File: src/rtl/parity_accum_pipe.sv
// -----------------------------------------------------------------------------
// parity_accum_pipe
//
// Accumulates per-channel parity over a multi-beat frame and reports the
// result once the last beat arrives. The result is held until the consumer
// takes it. While a result is waiting, no new beats are accepted. A saturating
// counter records how many frames had at least one channel mismatch.
//
// Ports
//   clk        sole clock, rising edge
//   rst        asynchronous, active-high reset
//   clr        synchronous clear: aborts the frame and zeroes err_cnt
//   mode       0 = even parity, 1 = odd parity (value on the last beat wins)
//   in_valid   beat valid
//   in_ready   beat accepted when in_valid && in_ready
//   in_data    beat data, channel c at [c*WIDTH +: WIDTH]
//   in_last    final beat of a frame
//   exp_par    expected per-channel parity, sampled on the accepted last beat
//   out_valid  frame result valid
//   out_ready  consumer accepts the result
//   out_par    computed per-channel frame parity
//   out_err    out_par ^ sampled exp_par
//   err_cnt    saturating count of frames with any out_err bit set
// -----------------------------------------------------------------------------
module parity_accum_pipe #(
    parameter int WIDTH = 8,
    parameter int CHANS = 4,
    parameter int CNT_W = 8
) (
    input  logic                   clk,
    input  logic                   rst,
    input  logic                   clr,
    input  logic                   mode,
    input  logic                   in_valid,
    output logic                   in_ready,
    input  logic [CHANS*WIDTH-1:0] in_data,
    input  logic                   in_last,
    input  logic [CHANS-1:0]       exp_par,
    output logic                   out_valid,
    input  logic                   out_ready,
    output logic [CHANS-1:0]       out_par,
    output logic [CHANS-1:0]       out_err,
    output logic [CNT_W-1:0]       err_cnt
);

    localparam logic [1:0] S_IDLE   = 2'd0;
    localparam logic [1:0] S_ACCUM  = 2'd1;
    localparam logic [1:0] S_REPORT = 2'd2;

    localparam logic [CNT_W-1:0] CNT_MAX = '1;

    logic [1:0]       state;
    logic [CHANS-1:0] acc;
    logic [CHANS-1:0] beat_par;
    logic [CHANS-1:0] frame_par;
    logic [CHANS-1:0] frame_err;
    logic             accept;

    // Both handshake outputs depend only on the state. This keeps them free of
    // combinational paths from the inputs. It also makes them take their reset
    // values as soon as rst rises.
    assign in_ready  = (state != S_REPORT);
    assign out_valid = (state == S_REPORT);
    assign accept    = in_valid && in_ready;

    // NOTE: every always_comb output gets a default before any conditional
    // logic, so no path can leave it unassigned and infer a latch.
    always_comb begin
        beat_par = '0;
        for (int c = 0; c < CHANS; c++) begin
            beat_par[c] = ^in_data[c*WIDTH +: WIDTH];
        end
    end

    // Odd parity is the even parity of the whole frame inverted. Only the mode
    // on the last beat matters, so the inversion happens here and not in acc.
    assign frame_par = acc ^ beat_par ^ {CHANS{mode}};
    assign frame_err = frame_par ^ exp_par;

    // NOTE: sequential state uses non-blocking assignments only, so every
    // register samples the pre-edge values of the others.
    always_ff @(posedge clk or posedge rst) begin
        if (rst) begin
            state   <= S_IDLE;
            acc     <= '0;
            out_par <= '0;
            out_err <= '0;
            err_cnt <= '0;
        end else if (clr) begin
            // clr overrides everything, including a beat offered this cycle.
            state   <= S_IDLE;
            acc     <= '0;
            out_par <= '0;
            out_err <= '0;
            err_cnt <= '0;
        end else begin
            case (state)
                S_IDLE, S_ACCUM: begin
                    if (accept) begin
                        if (in_last) begin
                            out_par <= frame_par;
                            out_err <= frame_err;
                            state   <= S_REPORT;
                            if ((|frame_err) && (err_cnt != CNT_MAX)) begin
                                err_cnt <= err_cnt + CNT_W'(1);
                            end
                        end else begin
                            acc   <= acc ^ beat_par;
                            state <= S_ACCUM;
                        end
                    end
                end
                S_REPORT: begin
                    // in_ready is low here, so offered beats are ignored.
                    if (out_ready) begin
                        state   <= S_IDLE;
                        acc     <= '0;
                        out_par <= '0;
                        out_err <= '0;
                    end
                end
                default: begin
                    state <= S_IDLE;
                    acc   <= '0;
                end
            endcase
        end
    end

endmodule

File: config.mk
export PLATFORM = ihp-sg13g2
export DESIGN_NAME = parity_accum_pipe
export DESIGN_NICKNAME = d
export VERILOG_FILES = /design/src/rtl/parity_accum_pipe.sv
export SDC_FILE = /design/constraint.sdc
export NUM_CORES = 1
export LEC_CHECK = 0
export BUFFER_PORTS_ARGS = -buffer_cell sg13g2_buf_4
export CORE_MARGIN = 20
export CORE_UTILIZATION = 50
export DETAILED_ROUTE_END_ITERATION = 8
export PLACE_DENSITY = 0.89
export SLEW_MARGIN = 15
export SYNTH_ARGS = -nofsm -noshare
export SYNTH_HDL_FRONTEND = slang
export SYNTH_SLANG_ARGS = --single-unit
File: constraint.sdc
create_clock -name clk -period 1.6 [get_ports clk]
set_clock_uncertainty 0.1 [all_clocks]
set_input_delay 0.16 -clock clk [delete_from_list [all_inputs] [get_ports clk]]
set_output_delay 0.16 -clock clk [all_outputs]
set_load 0.005 [all_outputs]
File: ihp-sg13g2_excerpts/config.mk
# Some lines of ihp-sg13g2/config.mk
# The design's config.mk overrides what is set with ?=.
export DONT_USE_CELLS += \
sg13g2_lgcp_1 \
sg13g2_sighold \
sg13g2_slgcp_1 \
sg13g2_dfrbp_2
export MIN_ROUTING_LAYER    ?= Metal2
export MAX_ROUTING_LAYER    ?= Metal5
File: ihp-sg13g2_excerpts/tech.lef
# Some lines of ihp-sg13g2/lef/sg13g2_tech.lef
LAYER Metal1
  TYPE ROUTING ;
  DIRECTION HORIZONTAL ;
  PITCH 0.42 ;
  WIDTH 0.16 ;
END Metal1
LAYER Metal2
  TYPE ROUTING ;
  DIRECTION VERTICAL ;
  PITCH 0.48 ;
  WIDTH 0.20 ;
END Metal2
LAYER Metal3
  TYPE ROUTING ;
  DIRECTION HORIZONTAL ;
  PITCH 0.42 ;
  WIDTH 0.20 ;
END Metal3
LAYER Metal4
  TYPE ROUTING ;
  DIRECTION VERTICAL ;
  PITCH 0.48 ;
  WIDTH 0.20 ;
END Metal4
LAYER Metal5
  TYPE ROUTING ;
  DIRECTION HORIZONTAL ;
  PITCH 0.42 ;
  WIDTH 0.20 ;
END Metal5
# Some lines of ihp-sg13g2/lef/sg13g2_stdcell.lef
SITE CoreSite
  CLASS CORE ;
  SIZE 0.48 BY 3.78 ;
END CoreSite
File: ihp-sg13g2_excerpts/setRC.tcl
# Some lines of ihp-sg13g2/setRC.tcl
# Resistance in kohm and capacitance in pF, per um of wire. Final timing uses extracted values instead.
set_layer_rc -layer Metal2 -resistance 2.53519E-03 -capacitance 1.69121E-04
set_layer_rc -layer Metal3 -resistance 1.54329E-03 -capacitance 1.82832E-04
set_layer_rc -layer Metal4 -resistance 6.31424E-04 -capacitance 1.66454E-04
set_layer_rc -layer Metal5 -resistance 6.84051E-04 -capacitance 8.57431E-05
set_wire_rc -signal -resistance 2.07259E-03 -capacitance 1.73072E-04
set_wire_rc -clock -resistance 2.48603E-03 -capacitance 1.44812E-04
File: ihp-sg13g2_excerpts/cells.lib
/* An excerpt, not the whole library; the values are those that the flow read. It holds, for a
   selection of cell families, the type with the most instances after synthesis of the first run. It
   also covers part of the worst setup path after layout of the first run. Some of that path's arcs
   have their delay table, with only the index points near the path's slews and loads. Where several
   tables fit an arc's edges, the slowest sets its delay; tables that set no delay on this path are
   left out. Everything else is left out. */
/* ihp-sg13g2/lib/sg13g2_stdcell_typ_1p20V_25C.lib */
library (sg13g2_stdcell_typ_1p20V_25C) {
  delay_model : table_lookup;
  capacitive_load_unit (1,pf);
  leakage_power_unit : "1pW";
  time_unit : "1ns";
  voltage_unit : "1V";
  input_threshold_pct_fall : 50;
  input_threshold_pct_rise : 50;
  nom_temperature : 25;
  nom_voltage : 1.2;
  output_threshold_pct_fall : 50;
  output_threshold_pct_rise : 50;
  slew_lower_threshold_pct_fall : 20;
  slew_lower_threshold_pct_rise : 20;
  slew_upper_threshold_pct_fall : 80;
  slew_upper_threshold_pct_rise : 80;
  operating_conditions (sg13g2_stdcell_typ_1p20V_25C) {
    process : 1;
    temperature : 25;
    voltage : 1.2;
  }
  lu_table_template (TIMING_DELAY_7x7ds1) {
    variable_1 : input_net_transition;
    variable_2 : total_output_net_capacitance;
  }
  cell (sg13g2_a21oi_1) {
    area : 9.072;
    pin (Y) {
      direction : "output";
      function : "!((A1*A2)+B1)";
      max_capacitance : 0.3;
      timing () {
        related_pin : "A2";
        timing_sense : negative_unate;
        timing_type : combinational;
        cell_fall (TIMING_DELAY_7x7ds1) {
          index_1 ("0.0186, 0.0966");
          index_2 ("0.001, 0.0234");
          values ( \
            "0.0437264, 0.138243", \
            "0.0725252, 0.175583" \
          );
        }
      }
    }
    pin (A1) {
      direction : "input";
      capacitance : 0.00301392;
      rise_capacitance : 0.00298592;
      fall_capacitance : 0.00304192;
    }
    pin (A2) {
      direction : "input";
      capacitance : 0.00304949;
      rise_capacitance : 0.00309582;
      fall_capacitance : 0.00300316;
    }
    pin (B1) {
      direction : "input";
      capacitance : 0.00287829;
      rise_capacitance : 0.0029488;
      fall_capacitance : 0.00280779;
    }
  }
  cell (sg13g2_buf_1) {
    area : 7.2576;
    pin (X) {
      direction : "output";
      function : "A";
      max_capacitance : 0.3;
      timing () {
        related_pin : "A";
        timing_sense : positive_unate;
        timing_type : combinational;
        cell_rise (TIMING_DELAY_7x7ds1) {
          index_1 ("0.0186, 0.0966, 0.174");
          index_2 ("0.0234, 0.039");
          values ( \
            "0.115315, 0.158891", \
            "0.149228, 0.192875", \
            "0.170779, 0.214343" \
          );
        }
      }
    }
    pin (A) {
      direction : "input";
      capacitance : 0.00226339;
      rise_capacitance : 0.00229273;
      fall_capacitance : 0.00223405;
    }
  }
  cell (sg13g2_dfrbpq_1) {
    area : 48.9888;
    cell_leakage_power : 510.516;
    pin (Q) {
      direction : "output";
      function : "IQ";
      max_capacitance : 0.3;
    }
    pin (CLK) {
      direction : "input";
      capacitance : 0.00276968;
      rise_capacitance : 0.00296935;
      fall_capacitance : 0.00253673;
    }
    pin (D) {
      direction : "input";
      capacitance : 0.00141962;
      rise_capacitance : 0.00140953;
      fall_capacitance : 0.00142972;
    }
    pin (RESET_B) {
      direction : "input";
      capacitance : 0.00508666;
      rise_capacitance : 0.00509659;
      fall_capacitance : 0.00507838;
    }
    ff (IQ,IQN) {
      clear : "RESET_B'";
      clocked_on : "CLK";
      next_state : "D";
    }
  }
  cell (sg13g2_o21ai_1) {
    area : 9.072;
    cell_leakage_power : 126.64;
    pin (Y) {
      direction : "output";
      function : "!((A1+A2)*B1)";
      max_capacitance : 0.3;
    }
    pin (A1) {
      direction : "input";
      capacitance : 0.00337155;
      rise_capacitance : 0.00346418;
      fall_capacitance : 0.00327892;
    }
    pin (A2) {
      direction : "input";
      capacitance : 0.0033406;
      rise_capacitance : 0.00352754;
      fall_capacitance : 0.00315366;
    }
    pin (B1) {
      direction : "input";
      capacitance : 0.00320963;
      rise_capacitance : 0.00329962;
      fall_capacitance : 0.00311964;
    }
  }
  cell (sg13g2_or3_2) {
    area : 14.5152;
    pin (X) {
      direction : "output";
      function : "(A+B+C)";
      max_capacitance : 0.6;
      timing () {
        related_pin : "B";
        timing_sense : positive_unate;
        timing_type : combinational;
        cell_rise (TIMING_DELAY_7x7ds1) {
          index_1 ("0.0966, 0.174, 0.3294");
          index_2 ("0.001, 0.0468");
          values ( \
            "0.114122, 0.187619", \
            "0.143737, 0.219537", \
            "0.187132, 0.267618" \
          );
        }
      }
    }
    pin (A) {
      direction : "input";
      capacitance : 0.00258569;
      rise_capacitance : 0.00259398;
      fall_capacitance : 0.00257739;
    }
    pin (B) {
      direction : "input";
      capacitance : 0.00252154;
      rise_capacitance : 0.00255633;
      fall_capacitance : 0.00248675;
    }
    pin (C) {
      direction : "input";
      capacitance : 0.00239671;
      rise_capacitance : 0.002495;
      fall_capacitance : 0.00229842;
    }
  }
  cell (sg13g2_xnor2_1) {
    area : 14.5152;
    cell_leakage_power : 194.767;
    pin (Y) {
      direction : "output";
      function : "!(A^B)";
      max_capacitance : 0.3;
      timing () {
        related_pin : "B";
        timing_sense : positive_unate;
        timing_type : combinational;
        when : "A";
        cell_rise (TIMING_DELAY_7x7ds1) {
          index_1 ("0.0186, 0.0966");
          index_2 ("0.001, 0.0234");
          values ( \
            "0.0680719, 0.134896", \
            "0.100331, 0.168662" \
          );
        }
      }
      timing () {
        related_pin : "B";
        timing_sense : non_unate;
        timing_type : combinational;
        cell_rise (TIMING_DELAY_7x7ds1) {
          index_1 ("0.0186, 0.0966");
          index_2 ("0.001, 0.0234");
          values ( \
            "0.04714, 0.18021", \
            "0.0754391, 0.216223" \
          );
        }
      }
    }
    pin (A) {
      direction : "input";
      capacitance : 0.00562179;
      rise_capacitance : 0.00565498;
      fall_capacitance : 0.0055886;
    }
    pin (B) {
      direction : "input";
      capacitance : 0.00508831;
      rise_capacitance : 0.00510961;
      fall_capacitance : 0.00506701;
    }
  }
}
### Cells and area after synthesis of the first run, for the excerpt's cell types

Cells by type:

| cell | number | area of all instances (um^2) |
|---|---|---|
| xnor2_1 | 36 | 522.5 |
| dfrbpq_1 | 22 | 1,077.8 |
| o21ai_1 | 19 | 172.4 |
| a21oi_1 | 5 | 45.4 |
| or3_2 | 3 | 43.5 |
| buf_1 | 1 | 7.3 |
| types not in the excerpt (17) | 72 | 714.9 |
| total | 158 | 2,583.7 |

### Slew, load and delay along the final worst setup path of the first run

Loads are pin plus wire capacitance. Wire resistance can move a delay away from a plain table lookup.

| launch | value |
|---|---|
| path type | register -> register |
| launch clock arrival | 0.1834 ns |

Arc by arc:

| cell | arc | edge in and out | wire delay to the input (ns) | input transition (ns) | output load (pF) | cell delay (ns) |
|---|---|---|---|---|---|---|
| dfrbpq_1 | CLK->Q | rise->rise | 0.0000 | 0.0390 | 0.0139 | 0.2037 |
| xnor2_1 | B->Y | rise->rise | 0.0003 | 0.0651 | 0.0076 | 0.1073 |
| xnor2_1 | A->Y | rise->rise | 0.0001 | 0.0950 | 0.0056 | 0.1175 |
| xnor2_1 | B->Y | rise->rise | 0.0000 | 0.0823 | 0.0130 | 0.1449 |
| xnor2_1 | A->Y | rise->rise | 0.0001 | 0.1373 | 0.0085 | 0.1388 |
| and4_2 | D->X | rise->rise | 0.0001 | 0.1054 | 0.0211 | 0.2426 |
| buf_1 | A->X | rise->rise | 0.0004 | 0.0765 | 0.0243 | 0.1429 |
| or3_2 | B->X | rise->rise | 0.0003 | 0.1055 | 0.0059 | 0.1254 |
| a21oi_1 | A2->Y | rise->fall | 0.0000 | 0.0307 | 0.0041 | 0.0616 |

| end of the path | value |
|---|---|
| arrival | 1.4697 ns |
| required time | 1.5652 ns |
| path slack | 0.0955 ns |

==> results.md, run 1 <==
- The vertical extent of the die is 112 um.
- Summed over all failing endpoints, the final setup total negative slack is 0 ns.
- The required time of the critical path is 1.57 ns.
- In the final design database the tool counted 277 nets.
- The number of H-tree levels is 2.
- Buffers inserted during clock tree synthesis total 5.
- The longest clock path from root to sink contains 2 buffers.
- The worst setup path is captured at a flip-flop.
- The synthesized netlist devotes 17.6% of its cell area to simple gates.
- In this run the worst path has a maximum fanout of 6.
- Compared with the post-synthesis result, the final layout area differs by 38.6%.
- Counting every net in the synthesized netlist gives 201.
- TritonCTS built the clock tree.
- During I/O placement, the number of pins put on the boundary was 61.
- The library cell occupying the most area in the post-synthesis netlist is sg13g2_dfrbpq_1.
- The clock transition at the registers of the reported paths is 0.04 ns.
- The via count of the first global-routing pass is 1340.
- The final max-slew violation count came to 0.
- Summing the areas of all xor and xnor instances in the mapped netlist gives 27.0% of the synthesized area.
- In this run the remaining antenna-violating nets after routing total 0.
- The filler cells instantiated in the layout total 224.
- The initial antenna violation count is 0.
- The library cell used most frequently in the layout, excluding fill and tap cells, is sg13g2_buf_4.
- After synthesis, the largest family of logic cells by area is XOR/XNOR gates.
- After detailed routing, the number of remaining DRC violations is 0.
- The number of distinct library cells after synthesis is 23.
- Synthesis inferred 22 register bits.
- The class of the tightest hold or removal check is primary input to flip-flop.
- The synthesis warning total is 1.
- The portion of the post-synthesis area used by sequential elements is 41.7%.
- At the end of routability-driven placement, the weighted congestion stood at 0.558.
- The final layout contains routed wiring with a total length of 5880 um.
- The max-fanout violation count was 0.
- For the pin with the worst max-slew slack, the measured transition is 0.324 ns.
- The gate count after technology mapping is 158.
- The kind of critical path is flip-flop to flip-flop.
- After detailed routing, the average wire length per cell comes to 25.1 um.
- Counting instances, the worst hold path has a depth of 2.
- Using the TritonRoute via totals, the vias-per-cell ratio works out to 5.47.
- Global routing used 6.72% of the available tracks across all layers.
- Subtracting the final worst setup slack from the clock period gives 1.50 ns.
- The number of cells on the worst reg-to-reg path is 8.
- The later pin in the worst-skew pair is clocked with a latency of 0.19 ns.
- Power spread over the standard cell area amounts to 406 mW/mm^2.
- The flow ran to the end, and the final reports show no timing, DRC or antenna violations.
- The buffer type at the clock tree root is sg13g2_buf_4.
- The fraction of layout instances using a drive strength above 1 is 29.9%.
- Entering global routing, the biggest net connects 9 pins.
- In the layout the commonest cells are sg13g2_buf_4, sg13g2_xnor2_1, sg13g2_dfrbpq_1.
- The number of DRC markers in iteration 0 is 84.
- After synthesis, the largest area contributor takes up 41.7% of total cell area.
- The clock net in this run drives a total of 22 sinks.
- The final cell utilization of the core is 73.6%.
- Setup violations remaining at the end of the flow were counted as 0.
- Of the available clock period, the critical path in the final layout requires 94.0%.
- For the worst setup path, the data arrival time is 1.47 ns.
- The via count is 1280.
- The first global-routing pass estimated 9040 um of wire.
- The first detailed-routing pass ran for 4 iterations.
- Buffers placed on the I/O ports in this run total 60.
- Buffers inserted to repair hold after CTS numbered 0.
- The number of well taps is 0.
- The worst voltage drop across the vdd grid is 3150 uV.
- For this configuration, the core starts out at a cell density of 53.1%.
- The die covers 0.0125 sq mm.
- The repair_antennas step left the layout with diodes totalling 0.
- From left edge to right edge, the die measures 112 um.
- Ranked by total cell area, the synthesized netlist is headed by sg13g2_dfrbpq_1, sg13g2_xnor2_1, sg13g2_xor2_1, sg13g2_o21ai_1, sg13g2_nand2_1.
- The total congestion overflow is 0.
- The synthesized netlist devotes 8.43% of its cell area to compound gates.
- The achievable frequency is 665 MHz.
- The row count is 18.
- The placed wire-length estimate after detailed placement is 5090 um.
- The synthesized netlist occupies a cell area of 0.00258 sq mm.
- The final count of hold timing violations came to 0.
- The remaining max-slew budget at the tightest pin is 87.1%.
- The core box area is 0.00487 sq mm.
- Measured against the total synthesized area, the mux share comes to 2.11%.
- The reported max-cap violation count is 0.
- In this run the static leakage power is 110 nW.
- The launching element type of the critical path is a flip-flop.
- A synthesized cell averages 16.4 sq um.
==> path summary, 6_finish.rpt <==
| check | start | end | slack, ns |
|---|---|---|---|
| min reg2reg | out_par[3] | out_par[3] | 0.19 |
| min in group asynchronous | rst | out_par[3] | 0.24 |
| min | clr | err_cnt[1] | 0.02 |
| max reg2reg | acc[0] | err_cnt[0] | 0.1 |
| max in group asynchronous | rst | acc[2] | 0.87 |
| max | acc[0] | err_cnt[0] | 0.1 |
==> cell families (layout without fill, tap and decap cells) <==
family	Yosys count	in the layout
AND/OR/NAND/NOR	51	51
buffers and inverters	10	86
XOR/XNOR	48	48
AO/OA/AOI/OAI	24	24
flip-flops	22	22
multiplexers	3	3
==> registers in the layout, indices dropped and copies added, names as in the netlist <==
name     count
err_cnt      8
acc          4
state        2
out_par      4
out_err      4
==> worst max-delay path: stages, from the launching register on <==
cell	delay [ns]
sg13g2_dfrbpq_1	0.20
sg13g2_xnor2_1	0.11
sg13g2_xnor2_1	0.12
sg13g2_xnor2_1	0.14
sg13g2_xnor2_1	0.14
sg13g2_and4_2	0.24
sg13g2_buf_1	0.14
sg13g2_or3_2	0.13
sg13g2_a21oi_1	0.06
==> report_power, final <==
group	switching, mW	internal [mW]	total (mW)
Clock	0.111	0.119	0.230
Combinational	0.185	0.220	0.406
Sequential	0.0199	0.798	0.818
==> routing by layer <==
metal	up-vias	GRT usage (%)	wire, um
Metal1	688	-	-
Metal2	551	19.0	3290
Metal3	41	9.10	2370
Metal4	0	0.196	218
Metal5	-	0	0
==> cell type report <==
class                           instances  area (sq um)  area share, %
Multi-Input combinational cell        126          1420           39.7
Sequential cell                        22          1080           30.1
Timing Repair Buffer                   72           958           26.8
Clock buffer                            5          72.6           2.03
Inverter                                7          38.1           1.06
Clock inverter                          2          10.9          0.304
==> stage by stage <==
stage | power (mW) | setup WS (ns) | hold slack, ns | area [sq um] | std cells
6_report | 1.45 | 0.0955 | 0.0180 | 3580 | 234
4_1_cts | 1.44 | 0.0338 | 0.0136 | 3540 | 228
5_1_grt | 1.51 | -0.00119 | 0.0121 | 3580 | 234
3_3_place_gp | 1.19 | 0.0642 | 0.177 | 3450 | 221
2_1_floorplan | 1.07 | 0.276 | 0.170 | 2580 | 158
3_5_place_dp | 1.21 | 0.00870 | 0.180 | 3450 | 221
==> what timing repair did <==
action	in CTS	in global routing
setup buffers	0	6
endpoints found under the setup margin	0	3
resized for setup	0	0
==> synth_stat cells <==
master	count
sg13g2_nor3_1	5
sg13g2_nand3_1	5
sg13g2_mux2_1	3
sg13g2_nor2b_1	3
sg13g2_buf_8	1
sg13g2_dfrbpq_1	22
sg13g2_nand2_1	17
sg13g2_and4_2	1
sg13g2_o21ai_1	19
sg13g2_xnor2_1	36
sg13g2_nand3b_1	1
sg13g2_and3_1	1
sg13g2_buf_1	1
sg13g2_nor3_2	1
sg13g2_nor2_1	10
sg13g2_a21oi_1	5
sg13g2_or3_2	3
sg13g2_nand2b_1	2
sg13g2_inv_1	7
sg13g2_nand4_1	1
sg13g2_and2_1	1
sg13g2_buf_4	1
sg13g2_xor2_1	12
(Power assumes the default switching activity.)
==> run 2, diff against run 1 <==
--- a/config.mk
+++ b/config.mk
@@ -6,7 +6,6 @@
 export NUM_CORES = 1
 export LEC_CHECK = 0
 export BUFFER_PORTS_ARGS = -buffer_cell sg13g2_buf_4
-export CORE_MARGIN = 20
 export CORE_UTILIZATION = 50
 export DETAILED_ROUTE_END_ITERATION = 8
 export PLACE_DENSITY = 0.89
==> results.md, run 2 (synthesis results as in run 1) <==
- The run finished with clean final reports.
- The buffer count from post-CTS setup fixing is 0 (unchanged).
- The arrival time reported for the critical path endpoint is 1.48 ns (about the same).
- The number of well taps was 0 (unchanged).
- The maximum buffer depth of the clock tree was 2 (unchanged).
- The power density over cell area is 405 mW/mm^2 (-0.27%).
- The relative area change from synthesis to final layout is 36.8%.
- The register containing the most flip-flops in the final layout is err_cnt.
- The number of clock buffers inserted by TritonCTS was 5 (unchanged).
- The kind of end point of the critical path is a flip-flop.
- The remaining max-slew budget at the tightest pin was 86.7% (-0.40 points).
- The via count was 1257 (-1.8%).
- The library cell used most frequently in the layout, excluding fill and tap cells, is sg13g2_buf_4.
- The number of fillers in the final layout is 214 (-4.5%).
- The number of top-level design ports was 61 (unchanged).
- STA classifies the critical path startpoint as a flip-flop.
- The final max-slew violation count is 0 (unchanged).
- The total routing resource utilization after global routing came to 6.97% (+0.25 points).
- The power dissipated by switching net loads is 310 uW (-2.1%).
- The relative contribution of combinational cells to total power is 26.6% (-1.3 points).
- The setup-violating endpoint count in the final report was 0 (unchanged).
- The fraction of layout instances using a drive strength above 1 is 31.7% (+1.8 points).
- The time the final worst path needs with I/O delays and setup is 1.51 ns (+0.00830 ns).
- The routed length per placed instance is 24.6 um (-2.2%).
- The clock share of power came to 16.2% (+0.4 points).
- The hold-fix buffer count after cts is 0 (unchanged).
- The transition time at the pin with the least slew margin is 0.334 ns (+0.0100 ns).
- The clock transition at the registers of the reported paths is 0.04 ns (about the same).
- The CTS sink count is 22 (unchanged).
- Setup repair after global routing could not meet its margin everywhere.
- The kind of critical path is flip-flop to flip-flop.
- The flip-flop count of the largest register, all copies and words added was 8 (unchanged).
- The net switching share of the total power was 21.7% (-0.12 points).
- The sum of routed wire segments on Metal2 is 3120 um (-5.1%).
- The insertion delay to the later sink of the worst-skew pair is 0.19 ns (about the same).
- The routed length on Metal3 is 2290 um (-3.5%).
- TritonCTS built the clock tree.
- The number of DRC markers in iteration 0 is 90 (+7.1%).
- The number of nets at the end of the flow is 270 (-2.5%).
- The core box area is 0.00487 sq mm (unchanged).
- The number of vias per cell after detailed routing is 5.54 (+1.2%).
- The vertical extent of the die is 107 um (-4.5%).
- The reported max-cap violation count is 0 (unchanged).
- The length of the first detailed-routing pass in iterations is 4 (unchanged).
- The cell area after layout is 0.00353 sq mm (-1.3%).
- The required time of the critical path is 1.57 ns (about the same).
- The number of port buffers is 60 (unchanged).
- The share of total power in sequential cells is 57.2% (+0.9 points).
- The pin count of the biggest net entering global routing was 9 (unchanged).
- The highest fanout seen on the critical path is 8 (+2).
- The initial antenna violation count is 0 (unchanged).
- The die footprint is 0.0114 sq mm (-8.7%).
- The total congestion overflow is 0 (unchanged).
- The final weighted congestion of routability-driven global placement is 0.548 (-1.7%).
- The top cell types in the final layout, fill and taps aside, are sg13g2_buf_4, sg13g2_xnor2_1, sg13g2_dfrbpq_1.
- The tree is rooted in a sg13g2_buf_4.
- The worst hold margin is 0.0368 ns (+0.0188 ns).
- The number of H-tree levels is 2 (unchanged).
- The worst voltage drop across the vdd grid is 3150 uV (about the same).
- The count of placed standard cells including taps came to 220 (-0.45%).
- The highest layer touched by signal routing is Metal5.
- The length of routed Metal4 wiring is 167 um (-23%).
- The placed wire-length estimate after detailed placement is 4810 um (-5.4%).
- The max-fanout violation count is 0 (unchanged).
- The starting utilization of the core area is 53.1% (unchanged).
- The final cell utilization of the core came to 72.6% (-0.93 points).
- The class of the tightest hold or removal check is primary input to flip-flop.
- The remaining antenna violation count after routing came to 0 (unchanged).
- The global-route wire length before repair is 8560 um (-5.3%).
- The internal portion of total power came to 1.12 mW (-1.4%).
- The die extent in x is 107 um (-4.5%).
- The wire length after detailed routing is 5580 um (-5.1%).
- The residual DRC count is 0 (unchanged).
- The non-filler instance count after layout was 227 (-3.0%).
- The via count of the first global-routing pass is 1292 (-3.6%).
- The antenna cell count was 0 (unchanged).
- The final worst-path cycle share is 94.5% (+0.52 points).
- The row count is 18 (unchanged).
- The leakage power of the design is 114 nW (+3.7%).
- The final count of hold timing violations is 0 (unchanged).
- The achievable frequency is 661 MHz (-0.55%).
- The post-placement cell area was 0.00345 sq mm (-0.16%).
-- run 2: cell types whose count changed in the layout (fill, tap and decap cells not counted), sizes merged --
cell,previous run,this run
buf,77,70
-- run 2: power by group through the flow --
stage               sequential [mW]  clock (mW)  combinational [mW]
floorplan                     0.821           0               0.251
finish                        0.818       0.232               0.381
CTS                           0.818       0.238               0.381
detailed placement            0.827           0               0.382
global placement              0.825           0               0.366
global route                  0.821       0.262               0.412
-- run 2: path summary, 6_finish.rpt --
check / from / endpoint / slack [ns] / cells after the start
max: acc[0] / err_cnt[6] / 0.09 / 8
max reg2reg: acc[0] / err_cnt[6] / 0.09 / 8
min reg2reg: out_par[0] / out_par[0] / 0.19 / 2
min: clr / state[0] / 0.04 / 2
min in group asynchronous: rst / out_err[0] / 0.22 / 2
max in group asynchronous: rst / state[0] / 0.88 / 3
-- run 2: per-layer routing --
| layer | up-vias | track usage, % |
|---|---|---|
| Metal3 | 36 | 9.94 |
| Metal4 | 2 | 0.0857 |
| Metal5 | - | 0 |
| Metal2 | 538 | 19.0 |
| Metal1 | 681 | - |
-- run 2: layout make-up --
type,instances,area (sq um),area share [%]
multi-input combinational,126,1430,40.3
sequential,22,1080,30.5
timing repair buffer,65,909,25.7
clock buffer,5,72.6,2.05
inverter,7,38.1,1.08
clock inverter,2,10.9,0.308
-- run 2: per-stage QoR --
step | setup TNS [ns] | worst slack (ns) | power [mW]
2_1_floorplan | 0 | 0.276 | 1.07
3_3_place_gp | 0 | 0.101 | 1.19
3_5_place_dp | 0 | 0.0603 | 1.21
4_1_cts | 0 | 0.0854 | 1.44
5_1_grt | -0.00697 | -0.00697 | 1.50
6_report | 0 | 0.0872 | 1.43
-- run 2: timing repair --
item / 4_1_cts / 5_1_grt
endpoints found under the setup margin: 0 / 4
hold endpoints to repair: 0 / 0
gates resized for setup: 0 / 1
-- run 2: critical path, cell delays in order, from the launching register on --
cell and delay [ns]:
sg13g2_dfrbpq_1 0.20, sg13g2_xnor2_1 0.10, sg13g2_xnor2_1 0.12, sg13g2_xnor2_1 0.14, sg13g2_xnor2_1 0.16, sg13g2_and4_2 0.29
sg13g2_buf_2 0.13, sg13g2_nand3b_1 0.08, sg13g2_a21oi_1 0.07
==> run 3, diff against run 2 <==
--- a/config.mk
+++ b/config.mk
@@ -6,6 +6,7 @@
 export NUM_CORES = 1
 export LEC_CHECK = 0
 export BUFFER_PORTS_ARGS = -buffer_cell sg13g2_buf_4
+export CORE_MARGIN = 24
 export CORE_UTILIZATION = 50
 export DETAILED_ROUTE_END_ITERATION = 8
 export PLACE_DENSITY = 0.89
==> results.md, run 3 (synthesis results as in run 1) <==
- The overall power consumption is 1.45 mW (+0.98%).
- The setup slack after placement is 0.0666 ns (+0.00623 ns).
- The startpoint identified for the worst register-to-register timing path is acc[1].
- The core box area came to 0.00487 sq mm (unchanged).
- The number of H-tree levels came to 2 (unchanged).
- Leaving out fill and tap cells, the most frequent cells in the layout are sg13g2_buf_4, sg13g2_xnor2_1, sg13g2_dfrbpq_1.
- The total congestion overflow is 0 (unchanged).
- The sequential cell area in the final layout is 0.00108 sq mm (unchanged).
- The max-fanout violation count is 0 (unchanged).
- The initial antenna violation count is 0 (unchanged).
- The post-route setup TNS is 0 ns (unchanged).
- The maximum buffer depth of the clock tree is 2 (unchanged).
- The count of placed standard cells including taps is 220 (unchanged).
- The worst register-to-register path ends at err_cnt[3].
- In this run the worst setup path terminates at err_cnt[3].
- The routed length per placed instance is 25.6 um (+4.0%).
- The area occupied by multi-input gates is 0.00142 sq mm (-0.25%).
- The remaining antenna violation count after routing is 0 (unchanged).
- The residual DRC count is 0 (unchanged).
- The CTS sink count came to 22 (unchanged).
- The leakage power of the design is 111 nW (-2.6%).
- The timing startpoint of the critical path is acc[1].
- The number of nets at the end of the flow is 273 (+1.1%).
- The number of clock buffers inserted by TritonCTS is 5 (unchanged).
- The final max-slew violation count is 0 (unchanged).
- STA classifies the critical path endpoint as a flip-flop.
- The final cell utilization of the core is 73.2% (+0.60 points).
- The global-route wire length before repair is 9220 um (+7.7%).
- The arrival time reported for the critical path endpoint is 1.46 ns (-0.02 ns).
- The library cell used most frequently in the layout, excluding fill and tap cells, is sg13g2_buf_4.
- In this design, the critical path's most frequently occurring cell is sg13g2_xnor2_1.
- The length of the first detailed-routing pass in iterations came to 4 (unchanged).
- The remaining max-slew budget at the tightest pin is 86.9% (+0.22 points).
- The setup path with the least slack is of type flip-flop to flip-flop.
- The final count of hold timing violations was 0 (unchanged).
- The setup slack after layout is 0.120 ns (+0.0325 ns).
- The pin count of the biggest net entering global routing came to 9 (unchanged).
- The number of DRC markers in iteration 0 is 49 (-46%).
- The highest fanout seen on the critical path is 3 (-5).
- The starting utilization of the core area was 53.1% (unchanged).
- The buffer type at the clock tree root is sg13g2_buf_4.
- The die footprint is 0.0144 sq mm (+26%).
- The internal portion of total power is 1.13 mW (+0.61%).
- Setup repair after global routing left no endpoint under its margin.
- The flip-flop count of the largest register, all copies and words added is 8 (unchanged).
- The final worst-path cycle share was 92.5% (-2.0 points).
- The final weighted congestion of routability-driven global placement is 0.574 (+4.7%).
- The flow ran to the end, and the final reports show no timing, DRC or antenna violations.
- The die extent in x is 120 um (+12%).
- The net switching share of the total power came to 21.9% (+0.29 points).
- The number of port buffers was 60 (unchanged).
- The via count is 1252 (-0.40%).
- The power dissipated by switching net loads is 317 uW (+2.3%).
- The non-filler instance count after layout is 230 (+1.3%).
- The depth of the most critical reg-to-reg path is 8 (unchanged).
- The antenna cell count is 0 (unchanged).
- The worst-case register-to-register setup slack was 0.12 ns (+0.03 ns).
- The wire length after detailed routing came to 5880 um (+5.3%).
- The reported max-cap violation count came to 0 (unchanged).
- The clock share of power is 16.4% (+0.2 points).
- The class of the tightest hold or removal check is primary input to flip-flop.
- The number of well taps is 0 (unchanged).
- The insertion delay to the later sink of the worst-skew pair is 0.19 ns (about the same).
- The setup-violating endpoint count in the final report is 0 (unchanged).
- The transition time at the pin with the least slew margin is 0.328 ns (-0.00556 ns).
- The cell type of the slowest stage on the worst timing path is sg13g2_dfrbpq_1.
- The vertical extent of the die is 120 um (+12%).
- The launching element type of the critical path is a flip-flop.
- TritonCTS built the clock tree.
- The placed wire-length estimate after detailed placement is 5030 um (+4.4%).
- Counting flops per register, the top entry is err_cnt.
- The time the final worst path needs with I/O delays and setup came to 1.48 ns (-0.0325 ns).
- The achievable frequency is 676 MHz (+2.2%).
- The power density over cell area is 406 mW/mm^2 (+0.15%).
- The total routing resource utilization after global routing was 6.00% (-0.98 points).
- The number of vias per cell after detailed routing came to 5.44 (-1.7%).
- The peak per-stage delay on the critical path was 0.21 ns (-0.08 ns).
- The critical path goes through xnor2_1, xnor2_1, xnor2_1, xnor2_1, and4_2, buf_1, nor3_1, mux2_1.
- The worst voltage drop across the vdd grid was 3310 uV (+5.1%).
- The required time of the critical path is 1.58 ns (about the same).
- The share of total power in sequential cells was 56.5% (-0.7 points).
- The number of fillers in the final layout is 214 (unchanged).
- The row count came to 18 (unchanged).
- The relative area change from synthesis to final layout is 37.9%.
- The clock transition at the registers of the reported paths is 0.04 ns (about the same).
- The via count of the first global-routing pass was 1379 (+6.7%).
- The fraction of layout instances using a drive strength above 1 came to 31.3% (-0.41 points).
- The relative contribution of combinational cells to total power is 27.0% (+0.4 points).
- The number of top-level design ports was 61 (unchanged).
-- run 3: changes by cell type in the layout (fill, tap and decap cells not counted) --
cell	previous run	this run
sg13g2_buf_1	4	5
sg13g2_nand2_2	1	0
sg13g2_dlygate4sd3_1	0	1
sg13g2_buf_2	1	2
sg13g2_nand2_1	16	17
-- run 3: per-layer routing --
layer	vias to the layer above	wire length, um	GRT usage [%]
Metal2	556	3270	15.6
Metal1	679	-	-
Metal5	-	0	0
Metal3	17	2530	9.18
Metal4	0	83	0
-- run 3: area by class of cell --
cell class | instances | share of cell area, %
timing repair buffer | 68 | 26.4
inverter | 7 | 1.07
clock inverter | 2 | 0.305
multi-input combinational | 126 | 39.9
sequential | 22 | 30.2
clock buffer | 5 | 2.04
-- run 3: how the worst min path moves through the flow --
| stage | startpoint | endpoint | slack (ns) | depth (start not counted) |
|---|---|---|---|---|
| detailed placement | out_par[0] | out_par[0] | 0.18 | 2 |
| global placement | out_err[0] | out_err[0] | 0.18 | 2 |
| finish | in_valid | state[1] | 0.1 | 3 |
| floorplan | out_err[0] | out_err[0] | 0.17 | 2 |
| global route | in_valid | state[1] | 0.09 | 3 |
| CTS | in_valid | state[1] | 0.08 | 3 |
-- run 3: power groups by stage --
stage	Clock, mW	Sequential, mW	Combinational [mW]
4_1_cts	0.250	0.817	0.383
3_5_place_dp	0	0.826	0.380
6_report	0.238	0.817	0.391
3_3_place_gp	0	0.825	0.368
5_1_grt	0.274	0.819	0.432
2_1_floorplan	0	0.821	0.251
-- run 3: repair_timing --
action,4_1_cts,5_1_grt
gates resized for setup,0,0
hold endpoints to repair,1,0
hold buffers,1,0
setup buffers,0,2
setup endpoints to repair,0,3
-- run 3: worst max-delay path, delay by kind of cell, from the launching register on --
kind                      cells  cell delay, ns
xor gates and xnor gates      4            0.52
buffers and inverters         1            0.08
DFF                           1            0.21
muxes                         1            0.19
and+or+nand+nor               2            0.27
-- run 3: metrics by stage --
stage,hold WS [ns],instance area (sq um)
global placement,0.178,3450
floorplan,0.170,2580
detailed placement,0.179,3450
CTS,0.0840,3550
finish,0.0959,3560
global route,0.0918,3560
